<file path="src/rtl/id_control_stage_pkg.sv">
// Shared definitions for the ID control stage: opcodes, ALU/immediate codes,
// FSM states and the ID/EX control bundle.
package id_control_stage_pkg;

  localparam int unsigned ALUOP_W = 5;
  localparam int unsigned IMM_W   = 3;

  localparam logic [6:0] OPC_LOAD   = 7'b0000011;
  localparam logic [6:0] OPC_STORE  = 7'b0100011;
  localparam logic [6:0] OPC_BRANCH = 7'b1100011;
  localparam logic [6:0] OPC_JALR   = 7'b1100111;
  localparam logic [6:0] OPC_JAL    = 7'b1101111;
  localparam logic [6:0] OPC_OPIMM  = 7'b0010011;
  localparam logic [6:0] OPC_OP     = 7'b0110011;
  localparam logic [6:0] OPC_LUI    = 7'b0110111;
  localparam logic [6:0] OPC_AUIPC  = 7'b0010111;

  localparam logic [6:0] F7_BASE   = 7'b0000000;
  localparam logic [6:0] F7_ALT    = 7'b0100000;
  localparam logic [6:0] F7_MULDIV = 7'b0000001;

  localparam logic [ALUOP_W-1:0] ALU_ADD  = ALUOP_W'(0);
  localparam logic [ALUOP_W-1:0] ALU_SUB  = ALUOP_W'(1);
  localparam logic [ALUOP_W-1:0] ALU_AND  = ALUOP_W'(2);
  localparam logic [ALUOP_W-1:0] ALU_OR   = ALUOP_W'(3);
  localparam logic [ALUOP_W-1:0] ALU_XOR  = ALUOP_W'(4);
  localparam logic [ALUOP_W-1:0] ALU_SLL  = ALUOP_W'(5);
  localparam logic [ALUOP_W-1:0] ALU_SRL  = ALUOP_W'(6);
  localparam logic [ALUOP_W-1:0] ALU_SRA  = ALUOP_W'(7);
  localparam logic [ALUOP_W-1:0] ALU_SLT  = ALUOP_W'(8);
  localparam logic [ALUOP_W-1:0] ALU_SLTU = ALUOP_W'(9);
  localparam logic [ALUOP_W-1:0] ALU_MUL  = ALUOP_W'(10);

  localparam logic [IMM_W-1:0] IMM_NONE = IMM_W'(0);
  localparam logic [IMM_W-1:0] IMM_I    = IMM_W'(1);
  localparam logic [IMM_W-1:0] IMM_S    = IMM_W'(2);
  localparam logic [IMM_W-1:0] IMM_B    = IMM_W'(3);
  localparam logic [IMM_W-1:0] IMM_U    = IMM_W'(4);
  localparam logic [IMM_W-1:0] IMM_J    = IMM_W'(5);

  typedef enum logic {
    ST_IDLE = 1'b0,
    ST_WAIT = 1'b1
  } state_e;

  typedef struct packed {
    logic               valid;
    logic               mux1;
    logic               mux2;
    logic               mux3;
    logic               registerwrite;
    logic               memorywrite;
    logic               memoryread;
    logic               branch;
    logic               jump;
    logic               jal;
    logic               twoscomp;
    logic [ALUOP_W-1:0] aluop;
    logic [IMM_W-1:0]   immediate;
    logic               muldiv_start;
    logic               illegal;
  } id_ex_t;

  // funct3 -> ALU op for the base register/immediate arithmetic group
  function automatic logic [ALUOP_W-1:0] alu_base(input logic [2:0] funct3);
    case (funct3)
      3'd0:    alu_base = ALU_ADD;
      3'd1:    alu_base = ALU_SLL;
      3'd2:    alu_base = ALU_SLT;
      3'd3:    alu_base = ALU_SLTU;
      3'd4:    alu_base = ALU_XOR;
      3'd5:    alu_base = ALU_SRL;
      3'd6:    alu_base = ALU_OR;
      default: alu_base = ALU_AND;
    endcase
  endfunction

endpackage

</file>
<file path="src/rtl/id_control_stage_if.sv">
// IF/ID-to-EX handshake of the decode stage: instruction in, stall/flush, control bundle out.
interface id_control_stage_if;
  import id_control_stage_pkg::*;

  logic [31:0] instruction;
  logic        valid_in;
  logic        stall_in;
  logic        flush;
  logic        stall_out;
  id_ex_t      idex;

  modport master (
    output instruction, valid_in, stall_in, flush,
    input  stall_out, idex
  );

  modport slave (
    input  instruction, valid_in, stall_in, flush,
    output stall_out, idex
  );
endinterface

</file>
<file path="src/rtl/id_control_stage_decoder.sv">
// Combinational RV32IM decoder: instruction -> control bundle, M-op class, illegal flag.
module id_control_stage_decoder import id_control_stage_pkg::*; #(
  parameter int unsigned ENABLE_M = 1
) (
  input  logic [31:0] instruction,
  output id_ex_t      ctrl_c,
  output logic        is_mul_c,
  output logic        is_div_c
);

  logic [6:0] opcode;
  logic [2:0] funct3;
  logic [6:0] funct7;
  logic       illegal;
  logic       unused_fields;

  assign opcode = instruction[6:0];
  assign funct3 = instruction[14:12];
  assign funct7 = instruction[31:25];
  // register indices and immediate bits are consumed by the register file / EX
  assign unused_fields = ^instruction[24:7];

  always_comb begin
    ctrl_c       = '0;
    ctrl_c.valid = 1'b1;
    is_mul_c     = 1'b0;
    is_div_c     = 1'b0;
    illegal      = 1'b0;

    case (opcode)
      OPC_LUI: begin
        ctrl_c.registerwrite = 1'b1;
        ctrl_c.mux2          = 1'b1;
        ctrl_c.immediate     = IMM_U;
      end
      OPC_AUIPC: begin
        ctrl_c.registerwrite = 1'b1;
        ctrl_c.mux1          = 1'b1;
        ctrl_c.mux2          = 1'b1;
        ctrl_c.immediate     = IMM_U;
      end
      OPC_JAL: begin
        ctrl_c.registerwrite = 1'b1;
        ctrl_c.jump          = 1'b1;
        ctrl_c.jal           = 1'b1;
        ctrl_c.mux1          = 1'b1;
        ctrl_c.immediate     = IMM_J;
      end
      OPC_JALR: begin
        ctrl_c.registerwrite = 1'b1;
        ctrl_c.jump          = 1'b1;
        ctrl_c.mux2          = 1'b1;
        ctrl_c.immediate     = IMM_I;
        illegal              = (funct3 != 3'd0);
      end
      OPC_BRANCH: begin
        ctrl_c.branch    = 1'b1;
        ctrl_c.twoscomp  = 1'b1;
        ctrl_c.immediate = IMM_B;
        case (funct3)
          3'd0, 3'd1: ctrl_c.aluop = ALU_SUB;
          3'd4, 3'd5: ctrl_c.aluop = ALU_SLT;
          3'd6, 3'd7: ctrl_c.aluop = ALU_SLTU;
          default:    illegal      = 1'b1;
        endcase
      end
      OPC_LOAD: begin
        ctrl_c.registerwrite = 1'b1;
        ctrl_c.memoryread    = 1'b1;
        ctrl_c.mux2          = 1'b1;
        ctrl_c.mux3          = 1'b1;
        ctrl_c.immediate     = IMM_I;
        illegal              = (funct3 == 3'd3) || (funct3 > 3'd5);
      end
      OPC_STORE: begin
        ctrl_c.memorywrite = 1'b1;
        ctrl_c.mux2        = 1'b1;
        ctrl_c.immediate   = IMM_S;
        illegal            = (funct3 > 3'd2);
      end
      OPC_OPIMM: begin
        ctrl_c.registerwrite = 1'b1;
        ctrl_c.mux2          = 1'b1;
        ctrl_c.immediate     = IMM_I;
        ctrl_c.aluop         = alu_base(funct3);
        ctrl_c.twoscomp      = (funct3 == 3'd2) || (funct3 == 3'd3);
        if (funct3 == 3'd1) begin
          illegal = (funct7 != F7_BASE);
        end else if (funct3 == 3'd5) begin
          if (funct7 == F7_ALT) ctrl_c.aluop = ALU_SRA;
          else illegal = (funct7 != F7_BASE);
        end
      end
      OPC_OP: begin
        ctrl_c.registerwrite = 1'b1;
        if (funct7 == F7_BASE) begin
          ctrl_c.aluop    = alu_base(funct3);
          ctrl_c.twoscomp = (funct3 == 3'd2) || (funct3 == 3'd3);
        end else if (funct7 == F7_ALT && funct3 == 3'd0) begin
          ctrl_c.aluop    = ALU_SUB;
          ctrl_c.twoscomp = 1'b1;
        end else if (funct7 == F7_ALT && funct3 == 3'd5) begin
          ctrl_c.aluop = ALU_SRA;
        end else if (funct7 == F7_MULDIV && ENABLE_M != 0) begin
          // M-extension codes are contiguous in funct3 order starting at MUL
          ctrl_c.aluop = ALU_MUL + ALUOP_W'(funct3);
          is_div_c     = funct3[2];
          is_mul_c     = ~funct3[2];
        end else begin
          illegal = 1'b1;
        end
      end
      default: illegal = 1'b1;
    endcase

    if (illegal) begin
      ctrl_c         = '0;
      ctrl_c.valid   = 1'b1;
      ctrl_c.illegal = 1'b1;
      is_mul_c       = 1'b0;
      is_div_c       = 1'b0;
    end
  end

endmodule

</file>
<file path="src/rtl/id_control_stage.sv">
// ID/EX register with stall/flush handling and the multi-cycle MUL/DIV occupancy sequencer.
module id_control_stage import id_control_stage_pkg::*; #(
  parameter int unsigned MUL_CYCLES = 2,
  parameter int unsigned DIV_CYCLES = 8,
  parameter int unsigned ENABLE_M   = 1
) (
  input  logic               clk,
  input  logic               rst_n,
  id_control_stage_if.slave  bus
);

  localparam int unsigned MAX_CYC = (MUL_CYCLES > DIV_CYCLES) ? MUL_CYCLES : DIV_CYCLES;
  localparam int unsigned CNT_W   = $clog2(MAX_CYC + 1);
  localparam logic [CNT_W-1:0] MUL_LOAD = CNT_W'(MUL_CYCLES - 1);
  localparam logic [CNT_W-1:0] DIV_LOAD = CNT_W'(DIV_CYCLES - 1);

  state_e           state_q, state_d;
  logic [CNT_W-1:0] cnt_q, cnt_d;
  id_ex_t           out_q, out_d;
  id_ex_t           dec_c;
  logic             is_mul_c;
  logic             is_div_c;

  id_control_stage_decoder #(
    .ENABLE_M (ENABLE_M)
  ) u_decoder (
    .instruction (bus.instruction),
    .ctrl_c      (dec_c),
    .is_mul_c    (is_mul_c),
    .is_div_c    (is_div_c)
  );

  // Next state / next ID/EX entry: flush > stall > wait drain > accept
  always_comb begin
    state_d = state_q;
    cnt_d   = cnt_q;
    out_d   = out_q;

    if (bus.flush) begin
      state_d = ST_IDLE;
      cnt_d   = '0;
      out_d   = '0;
    end else if (bus.stall_in) begin
      // entry is held, but the start pulse must not repeat
      out_d.muldiv_start = 1'b0;
    end else if (state_q == ST_WAIT) begin
      out_d = '0;
      if (cnt_q <= CNT_W'(1)) begin
        state_d = ST_IDLE;
        cnt_d   = '0;
      end else begin
        cnt_d = cnt_q - CNT_W'(1);
      end
    end else begin
      out_d = '0;
      if (bus.valid_in) begin
        out_d = dec_c;
        if (is_mul_c || is_div_c) begin
          out_d.muldiv_start = 1'b1;
          cnt_d              = is_mul_c ? MUL_LOAD : DIV_LOAD;
          if (cnt_d != '0) state_d = ST_WAIT;
        end
      end
    end
  end

  always_ff @(posedge clk or negedge rst_n) begin
    if (!rst_n) begin
      state_q <= ST_IDLE;
      cnt_q   <= '0;
      out_q   <= '0;
    end else begin
      state_q <= state_d;
      cnt_q   <= cnt_d;
      out_q   <= out_d;
    end
  end

  assign bus.idex      = out_q;
  assign bus.stall_out = (state_q == ST_WAIT) || bus.stall_in;

endmodule
</file>
<file path="src/flat_wrapper.sv">
// flat-port wrapper written by rule: the top's interface ports become plain ports
module id_control_stage_flat import id_control_stage_pkg::*;
#(
  parameter int unsigned MUL_CYCLES = 2,
  parameter int unsigned DIV_CYCLES = 8,
  parameter int unsigned ENABLE_M   = 1
)
  (clk, rst_n, bus_instruction, bus_valid_in, bus_stall_in, bus_flush, bus_stall_out, bus_idex);
  id_control_stage_if bus_i ();
  input  logic clk;
  input  logic rst_n;
  input wire logic [$bits(bus_i.instruction)-1:0] bus_instruction;
  input wire logic [$bits(bus_i.valid_in)-1:0] bus_valid_in;
  input wire logic [$bits(bus_i.stall_in)-1:0] bus_stall_in;
  input wire logic [$bits(bus_i.flush)-1:0] bus_flush;
  output wire logic [$bits(bus_i.stall_out)-1:0] bus_stall_out;
  output wire logic [$bits(bus_i.idex)-1:0] bus_idex;
  assign bus_i.instruction = bus_instruction;
  assign bus_i.valid_in = bus_valid_in;
  assign bus_i.stall_in = bus_stall_in;
  assign bus_i.flush = bus_flush;
  assign bus_stall_out = bus_i.stall_out;
  assign bus_idex = bus_i.idex;
  id_control_stage #(.MUL_CYCLES(MUL_CYCLES), .DIV_CYCLES(DIV_CYCLES), .ENABLE_M(ENABLE_M)) u_core (.clk(clk), .rst_n(rst_n), .bus(bus_i));
endmodule
</file>
<file path="config.mk">
export PLATFORM = ihp-sg13g2
export DESIGN_NAME = id_control_stage_flat
export DESIGN_NICKNAME = d
export VERILOG_FILES = /design/src/rtl/id_control_stage_pkg.sv /design/src/rtl/id_control_stage_if.sv /design/src/rtl/id_control_stage_decoder.sv /design/src/rtl/id_control_stage.sv /design/src/flat_wrapper.sv
export SDC_FILE = /design/constraint.sdc
export NUM_CORES = 1
export LEC_CHECK = 0
export BUFFER_PORTS_ARGS = -buffer_cell sg13g2_buf_1
export CORE_ASPECT_RATIO = 0.8
export CORE_MARGIN = 22
export CORE_UTILIZATION = 40
export DETAILED_ROUTE_END_ITERATION = 6
export PLACE_DENSITY = 0.64
export SLEW_MARGIN = 5
export SYNTH_ARGS = -nofsm -noshare
export SYNTH_HDL_FRONTEND = slang
export SYNTH_HIERARCHICAL = 1
export SYNTH_SLANG_ARGS = --single-unit
</file>
<file path="constraint.sdc">
create_clock -name clk -period 1.56 [get_ports clk]
set_input_delay 0.312 -clock clk [delete_from_list [all_inputs] [get_ports clk]]
set_output_delay 0.312 -clock clk [all_outputs]
set_load 0.01 [all_outputs]
</file>
==> impl_metrics.toml, run 1 <==
[placed_design]
place_congestion = 0.517
io_buffer_count = 43
preCtsSetupSlack_ns = -0.0403
place_inst = 314
hpwlAfterDp_um = 5850

[global_route]
grt_overflow = 0
antenna_found_initial = 0
first_global_vias = 2016
grt_pass1_wl_um = 11700
grt_max_degree = 9
grt_usage_pct = 5.50

[routing]
vias = 1848
ant_nets = 0
drt-metal2-wl_um = 3420
dr_wl_metal3_um = 3480
drt_iter0_drc = 71
drc = 0
routed_via_density = 5.76
drtPass1Iterations = 4
finalWirelength_um = 6930
wl_metal4_um = 34
wl_per_cell_um = 21.6

[timing]
timing.final.crit_share_pct = 91.0
fin_skew_ns = 0.00439
timing_hold_violations_final = 0
rsz0062_at_grt = "no"
slew_violations = 0
maxClockFrequency_mhz = 704
setup_tns_ns = 0
finalCriticalPeriod_ns = 1.42
relSlewSlack_pct = 89.6
holdWs_ns = 0.303
worst_pin_slew_ns = 0.261
fin_ws_ns = 0.140
setup_viol = 0
drv_fanout = 0

[synthesis]
synth_area_per_cell_um2 = 13.7
yosysSeqAreaShare_pct = 39.1
synth_common_cells = "30 x inv_1, 26 x dfrbpq_1, 25 x a22oi_1, 18 x nor3_1, 16 x nor2_1"
synthTopCellsByArea = "dfrbpq_1 39%, a22oi_1 8.3%, inv_1 5.0%"
synth_top_area_share_pct = 39.1
synth_top_area_cell = "dfrbpq_1"
synth_nets = 274
synth_top_flop_cell = "dfrbpq_1"
postSynthCellCount = 237
yosysMostFrequentCell = "inv_1"
synthesis.area_um2 = 3260
ys_ff_latch = 26
synth_warnings = 5
synth.distinct_cells = 31

[clocking]
cts_buffers = 5
clock_sinks = 26
ctsResizeCount = 0
cts-root-buf = "buf_4"
cts_tree = "done"
clk_latency_ns = 0.19
cts.htree.levels = 2
holdBufCountCts = 0
cts.path.max_buffers = 2
path_clk_slew_ns = 0.04
postCtsSetupBuffers = 0

[die]
initial_core_util_pct = 40.7
tapCellCount = 0
die_w_um = 145
die_h_um = 125
coreArea_um2 = 8000
die_area_um2 = 18100
num_rows = 21
ios = 59

[cells_and_area]
layout.cells.non_filler = 321
fin_util_pct = 47.6
diodes = 0
fillers = 523
drive_gt1_share_pct = 4.36
area_growth_syn_to_layout_pct = 17.0
nNetsFinal = 358

[power_and_ir_drop]
leakagePower_uw = 0.267
vdd_ir_drop_max_mv = 3.45
p_per_area_nw_per_um2 = 338

[critical_path]
cp-start-kind = "input pin"
cp_max_fo = 3
critPathArrivalTime_ns = 1.50
crit_type = "in -> reg"
required_ns = 1.64
end_kind = "flip-flop"
worstSetupStartpoint = "bus_instruction[27]"
r2r-start = "u_core/state_q"

[status]
status = "complete, no violations"

[worst_hold_path]
worstHoldStart = "u_core/cnt_q[3]"
min_path_type = "reg -> reg"

[run]
drv_cap = 0
state kept, by name, indices dropped and copies added (netlist names):
name,cells
u_core/bus.idex,21
u_core/cnt_q,4
u_core/state_q,1
final timing paths:
check / slack, ns / cells after the start / endpoint
min: 0.30 / 2 / u_core/cnt_q[3]
max in group asynchronous: 0.82 / 3 / u_core/bus.idex[8]
max: 0.14 / 10 / u_core/bus.idex[5]
min in group asynchronous: 0.40 / 1 / u_core/bus.idex[19]
max reg2reg: 0.49 / 5 / u_core/bus.idex[13]
min reg2reg: 0.30 / 2 / u_core/cnt_q[3]
layout make-up:
| cell class | instances | area [um^2] | share of cell area [%] |
|---|---|---|---|
| Multi-Input combinational cell | 162 | 1590 | 41.6 |
| Sequential cell | 26 | 1270 | 33.4 |
| Timing Repair Buffer | 94 | 689 | 18.1 |
| Inverter | 30 | 163 | 4.28 |
| Clock buffer | 5 | 72.6 | 1.90 |
| Tie cell | 2 | 14.5 | 0.381 |
| Clock inverter | 2 | 10.9 | 0.286 |
critical path, cell delays in order:
cell      delay (ns)
buf_1           0.05
nor4_1          0.23
buf_1           0.14
nand2_1         0.08
buf_1           0.08
nor3_1          0.14
a221oi_1        0.11
a221oi_1        0.20
a22oi_1         0.12
inv_1           0.04
cells by family after synthesis:
| kind of cell | count (synthesis) | synth area share [%] |
|---|---|---|
| AND/OR/NAND/NOR | 103 | 29.6 |
| AO/OA/AOI/OAI | 59 | 19.1 |
| other | 2 | 0.446 |
| flip-flops | 26 | 39.1 |
| buffers and inverters | 47 | 11.8 |
layer usage:
layer | track usage, % | vias up | part of all wire [%]
Metal5 | 0 | - | 0
Metal4 | 0 | 0 | 0.49
Metal3 | 9.43 | 22 | 50
Metal2 | 13.0 | 807 | 49
Metal1 | - | 1019 | -
per-stage QoR:
stage | cell area, um^2 | power, uW
final | 3810 | 1290
after global routing | 3810 | 1330
after CTS | 3810 | 1300
after detailed placement | 3730 | 1040
after global placement | 3730 | 1040
after floorplan | 3260 | 997
where the power goes:
part | switching [uW] | internal (uW) | total (uW)
logic | 76.0 | 47.9 | 124
registers | 2.89 | 905 | 908
clock network | 134 | 122 | 256
placed cells by master (no fill, tap or decap):
master / Yosys / layout
a21oi_1: 14 / 14
a221oi_1: 6 / 6
inv_1: 30 / 32
nand3b_1: 4 / 4
nand2b_1: 9 / 9
or2_1: 3 / 3
or4_1: 1 / 1
or2_2: 2 / 2
tiehi: 1 / 1
and4_1: 1 / 1
and2_1: 6 / 6
tielo: 1 / 1
nor2_1: 16 / 16
nor3_2: 1 / 1
or3_1: 1 / 1
nand2b_2: 1 / 1
nor4_1: 12 / 12
nor3_1: 18 / 18
o21ai_1: 11 / 11
or3_2: 1 / 1
a21o_1: 3 / 3
nand3_1: 4 / 4
dfrbpq_1: 26 / 26
buf_2: 4 / 4
nor2b_1: 9 / 9
buf_1: 7 / 90
a22oi_1: 25 / 25
buf_4: 1 / 5
nand2_1: 11 / 11
nand4_1: 3 / 3
Note: power is estimated with default switching activity, not from simulation.
==> inputs of run 2 (changes only) <==
MAX_ROUTING_LAYER = Metal4   (was default)
==> run 2 against run 1 <==
Via count increased by 0.32%; clock-buffer cell count unchanged; first-iteration DRC count grew 18%; combinational power is essentially flat; maximum frequency rose by 0.87%; sequential share of layout area unchanged; core utilization unchanged; power fell by 0.24%; setup slack better by 0.012 ns; hold slack gained 0.0020 ns; critical path type unchanged; largest cell class unchanged; highest routed layer unchanged.
==> impl_metrics.toml, run 2 (synthesis gave the netlist of run 1 again) <==
[critical_path]
critPathArrivalTime_ns = 1.48
reg2regPathDepth = 5
crit_type = "in -> reg"
required_ns = 1.64
worst-r2r-setup-slack_ns = 0.49
endpoint = "u_core/bus.idex[5]"
r2r-start = "u_core/state_q"
end_kind = "flip-flop"
cp-start-kind = "input pin"
cp_max_fo = 4
worstSetupStartpoint = "bus_instruction[27]"
r2r-end = "u_core/bus.idex[13]"

[die]
num_rows = 21
die_h_um = 125
tapCellCount = 0
die_area_um2 = 18100
ios = 59
die_w_um = 145
initial_core_util_pct = 40.7
coreArea_um2 = 8000

[timing]
timing_hold_violations_final = 0
maxClockFrequency_mhz = 711
worst_pin_slew_ns = 0.259
setup_viol = 0
drv_fanout = 0
rsz0062_at_grt = "no"
relSlewSlack_pct = 89.7
fin_skew_ns = 0.00233
finalCriticalPeriod_ns = 1.41
fin_ws_ns = 0.153
slew_violations = 0
timing.final.crit_share_pct = 90.2

[power_and_ir_drop]
vdd_ir_drop_max_mv = 3.45
p_seq_share_pct = 70.7
internal-power_uw = 1080
leakagePower_uw = 0.267
clkPwrFrac_pct = 19.7
comb_power_share_pct = 9.6
switching_power_uw = 209
sw_frac_of_total_pct = 16.3
p_per_area_nw_per_um2 = 337

[clocking]
cts-root-buf = "buf_4"
cts_buffers = 5
clock_sinks = 26
holdBufCountCts = 0
postCtsSetupBuffers = 0
path_clk_slew_ns = 0.05
cts.path.max_buffers = 2
cts_tree = "done"
cts.htree.levels = 2
ctsResizeCount = 0
clk_latency_ns = 0.19

[global_route]
grt_pass1_wl_um = 11700
first_global_vias = 2028
grt_max_degree = 9
grt_usage_pct = 7.65
grt_overflow = 0
antenna_found_initial = 0

[routing]
ant_nets = 0
drt-metal2-wl_um = 3390
dr_wl_metal3_um = 3430
vias = 1854
wl_per_cell_um = 21.5
drt_iter0_drc = 84
wl_metal4_um = 68
finalWirelength_um = 6890
drtPass1Iterations = 4
drc = 0
routed_via_density = 5.78

[placed_design]
io_buffer_count = 43
placed_cell_area_um2 = 3730
preCtsSetupSlack_ns = -0.0403
hpwlAfterDp_um = 5850
place_congestion = 0.641

[worst_hold_path]
min_path_type = "reg -> reg"

[cells_and_area]
drive_gt1_share_pct = 4.36
area_growth_syn_to_layout_pct = 17.0
mostFrequentLayoutCells = "90 x buf_1, 32 x inv_1, 26 x dfrbpq_1, 25 x a22oi_1, 18 x nor3_1"
diodes = 0
final_common_cell = "buf_1"
design_area_um2 = 3810
nNetsFinal = 358
largest_register_ffs = 21

[run]
drv_cap = 0

[status]
status = "complete, no violations"
run 2: metal layers:
| layer | part of all wire (%) | GRT usage (%) | vias to the layer above |
|---|---|---|---|
| Metal1 | - | - | 1017 |
| Metal3 | 50 | 9.41 | 22 |
| Metal4 | 0.99 | 0 | 0 |
| Metal2 | 49 | 12.9 | 815 |
| Metal5 | 0 | - | - |
run 2: worst min path at each step:
stage / startpoint / slack (ns) / cells past startpoint / endpoint
finish: u_core/bus.idex[17] / 0.30 / 2 / u_core/bus.idex[17]
global route: u_core/bus.idex[15] / 0.33 / 2 / u_core/bus.idex[15]
CTS: u_core/bus.idex[5] / 0.30 / 2 / u_core/bus.idex[5]
detailed placement: u_core/bus.idex[4] / 0.29 / 2 / u_core/bus.idex[4]
global placement: u_core/bus.idex[14] / 0.29 / 2 / u_core/bus.idex[14]
floorplan: u_core/cnt_q[3] / 0.27 / 2 / u_core/cnt_q[3]
run 2: area by class of cell:
| class | instances | area, um^2 |
|---|---|---|
| clock buffers | 5 | 72.6 |
| clock inverters | 2 | 10.9 |
| tie cells | 2 | 14.5 |
| fillers | 523 | 4190 |
| flip-flops and latches | 26 | 1270 |
| repair buffers | 94 | 689 |
| multi-input cells | 162 | 1590 |
| inverters | 30 | 163 |
run 2: stage by stage:
step                      hold WS [ns]  total power (uW)  TNS [ns]  cells  util (%)
after floorplan                  0.269               997         0    237         -
after global placement           0.292              1040   -0.0778    314      46.6
after detailed placement         0.290              1040    -0.161    314      46.6
after CTS                        0.304              1300         0    321      47.6
after global routing             0.327              1330         0    321      47.6
final                            0.305              1280         0    321      47.6
run 2: power by group through the flow:
stage	combinational (uW)	sequential, uW	clock [uW]
floorplan	77.0	920	0
global placement	121	920	0
detailed placement	123	920	0
CTS	123	907	264
global route	139	906	287
finish	123	908	254
run 2: critical path: stages:
cell      delay (ns)
buf_1           0.05
nor4_1          0.22
nand4_1         0.16
buf_2           0.12
buf_1           0.09
nor3_1          0.11
a221oi_1        0.07
a221oi_1        0.20
a22oi_1         0.11
inv_1           0.04
==> inputs of run 3 (changes only) <==
CORE_ASPECT_RATIO = 0.5   (was 0.8)
CTS_BUF_LIST = sg13g2_buf_4 sg13g2_buf_8   (was default)
PLACE_DENSITY = 0.62   (was 0.64)
clock period = 1.4 ns   (was 1.56 ns; I/O delays follow)
==> run 3 against run 2 <==
Sequential share of layout area decreased by 2.4 points; die area increased by 2.4%; register-to-register slack got worse by 0.02 ns; final area increased by 7.7%; power increased by 14%; sequential power increased by 11%; critical path type unchanged; largest power group unchanged.
==> impl_metrics.toml, run 3 (synthesis gave the netlist of run 1 again) <==
[cells_and_area]
area_growth_syn_to_layout_pct = 26.0
fillers = 491
nNetsFinal = 379
mostFrequentLayoutCells = "101 x buf_1, 32 x inv_1, 26 x dfrbpq_1, 25 x a22oi_1"
diodes = 0
largest_register_ffs = 21
final_common_cell = "buf_1"
drive_gt1_share_pct = 9.36

[die]
coreArea_um2 = 7690
die_area_um2 = 18500
tapCellCount = 0
ios = 59
num_rows = 16
die_h_um = 108
die_w_um = 172
initial_core_util_pct = 42.4

[critical_path]
required_ns = 1.48
crit_type = "in -> reg"
r2r-start = "u_core/state_q"
cp-start-kind = "input pin"
critPathArrivalTime_ns = 1.36
r2r-end = "u_core/cnt_q[0]"
end_kind = "flip-flop"
worst-r2r-setup-slack_ns = 0.47
reg2regPathDepth = 5
cp_max_fo = 4

[routing]
drt_iter0_drc = 92
drtPass1Iterations = 4
vias = 1998
routed_via_density = 5.84
wl_per_cell_um = 22.1
drc = 0
finalWirelength_um = 7570
ant_nets = 0

[power_and_ir_drop]
vdd_ir_drop_max_mv = 2.12
power_uw = 1460
leakagePower_uw = 0.232
p_per_area_nw_per_um2 = 356

[clocking]
cts-root-buf = "buf_4"
clock_sinks = 26
path_clk_slew_ns = 0.04
cts_buffers = 5
cts_tree = "done"
holdBufCountCts = 0
cts.htree.levels = 2
clk_latency_ns = 0.19
cts.path.max_buffers = 2

[global_route]
antenna_found_initial = 0
grt_pass1_wl_um = 12600
grt_overflow = 0
grt_usage_pct = 8.22
grt_max_degree = 9
first_global_vias = 2112

[worst_hold_path]
min_path_type = "reg -> reg"
holdPathEnd = "u_core/bus.idex[14]"
worstHoldStart = "u_core/bus.idex[14]"
holdPathStages = 2

[timing]
relSlewSlack_pct = 87.0
worst_pin_slew_ns = 0.326
drv_fanout = 0
timing.final.crit_share_pct = 91.7
finalCriticalPeriod_ns = 1.28
timing_hold_violations_final = 0
fin_skew_ns = 0.00347
rsz0062_at_grt = "no"
setup_tns_ns = 0
maxClockFrequency_mhz = 779
slew_violations = 0
fin_ws_ns = 0.116
setup_viol = 0

[placed_design]
io_buffer_count = 43
preCtsSetupSlack_ns = -0.125
place_congestion = 0.615
hpwlAfterDp_um = 6250

[status]
status = "complete, no violations"

[run]
drv_cap = 0
## run 3: changes by cell type in the layout (fill, tap and decap cells not counted)
cell / change
buf_8: +2
nor2b_1: -1
buf_1: +11
buf_4: +4
buf_2: +4
nor3_2: +2
nor2b_2: +1
nor4_2: +5
nor3_1: -2
nor4_1: -5
## run 3: repair_timing
action	4_1_cts	5_1_grt
resized for setup	0	6
endpoints found under the setup margin	0	10
setup buffers	0	1
## run 3: how the worst max path moves through the flow
stage | from | endpoint | slack [ns] | cells after the start
2_1_floorplan | bus_instruction[12] | u_core/bus.idex[17] | 0.01 | 10
3_3_place_gp | bus_instruction[5] | u_core/bus.idex[14] | -0.10 | 9
3_5_place_dp | bus_instruction[5] | u_core/bus.idex[3] | -0.12 | 10
4_1_cts | bus_instruction[5] | u_core/bus.idex[3] | 0.08 | 10
5_1_grt | bus_instruction[27] | u_core/bus.idex[15] | 0.002 | 10
6_report | bus_instruction[27] | u_core/bus.idex[15] | 0.12 | 10
## run 3: stage by stage
step	hold WS (ns)	instance area [um^2]	std cells	utilization, %
floorplan	0.269	3280	237	-
global placement	0.289	3970	334	51.6
detailed placement	0.292	3970	334	51.6
CTS	0.303	4050	341	52.6
global route	0.310	4110	342	53.4
finish	0.306	4110	342	53.4
## run 3: power by group
group	switching (uW)	internal (uW)
Clock	155	136
Combinational	92.1	66.8
Sequential	2.99	1010
Total	250	1210
## run 3: final cells by class
type | count | area (um^2) | share of cell area [%]
inverters | 30 | 163 | 3.98
multi-input cells | 162 | 1660 | 40.4
repair buffers | 115 | 911 | 22.2
flip-flops and latches | 26 | 1270 | 31.0
clock buffers | 5 | 72.6 | 1.77
tie cells | 2 | 14.5 | 0.354
clock inverters | 2 | 10.9 | 0.265
## run 3: routing by layer
metal   GRT usage (%)  share of wire (%)  wire, um
Metal2           15.0                 53      4020
Metal3           9.23                 45      3440
Metal4         0.0523                1.6       118
Metal5              -                  0         0
## run 3: worst max-delay path, stage by stage
cell and delay, ns:
buf_1 0.06, nor4_2 0.15, buf_1 0.12, nand2_1 0.08
a21o_1 0.14, a21o_1 0.16, buf_1 0.11, nor3_1 0.13
a22oi_1 0.09, inv_1 0.04
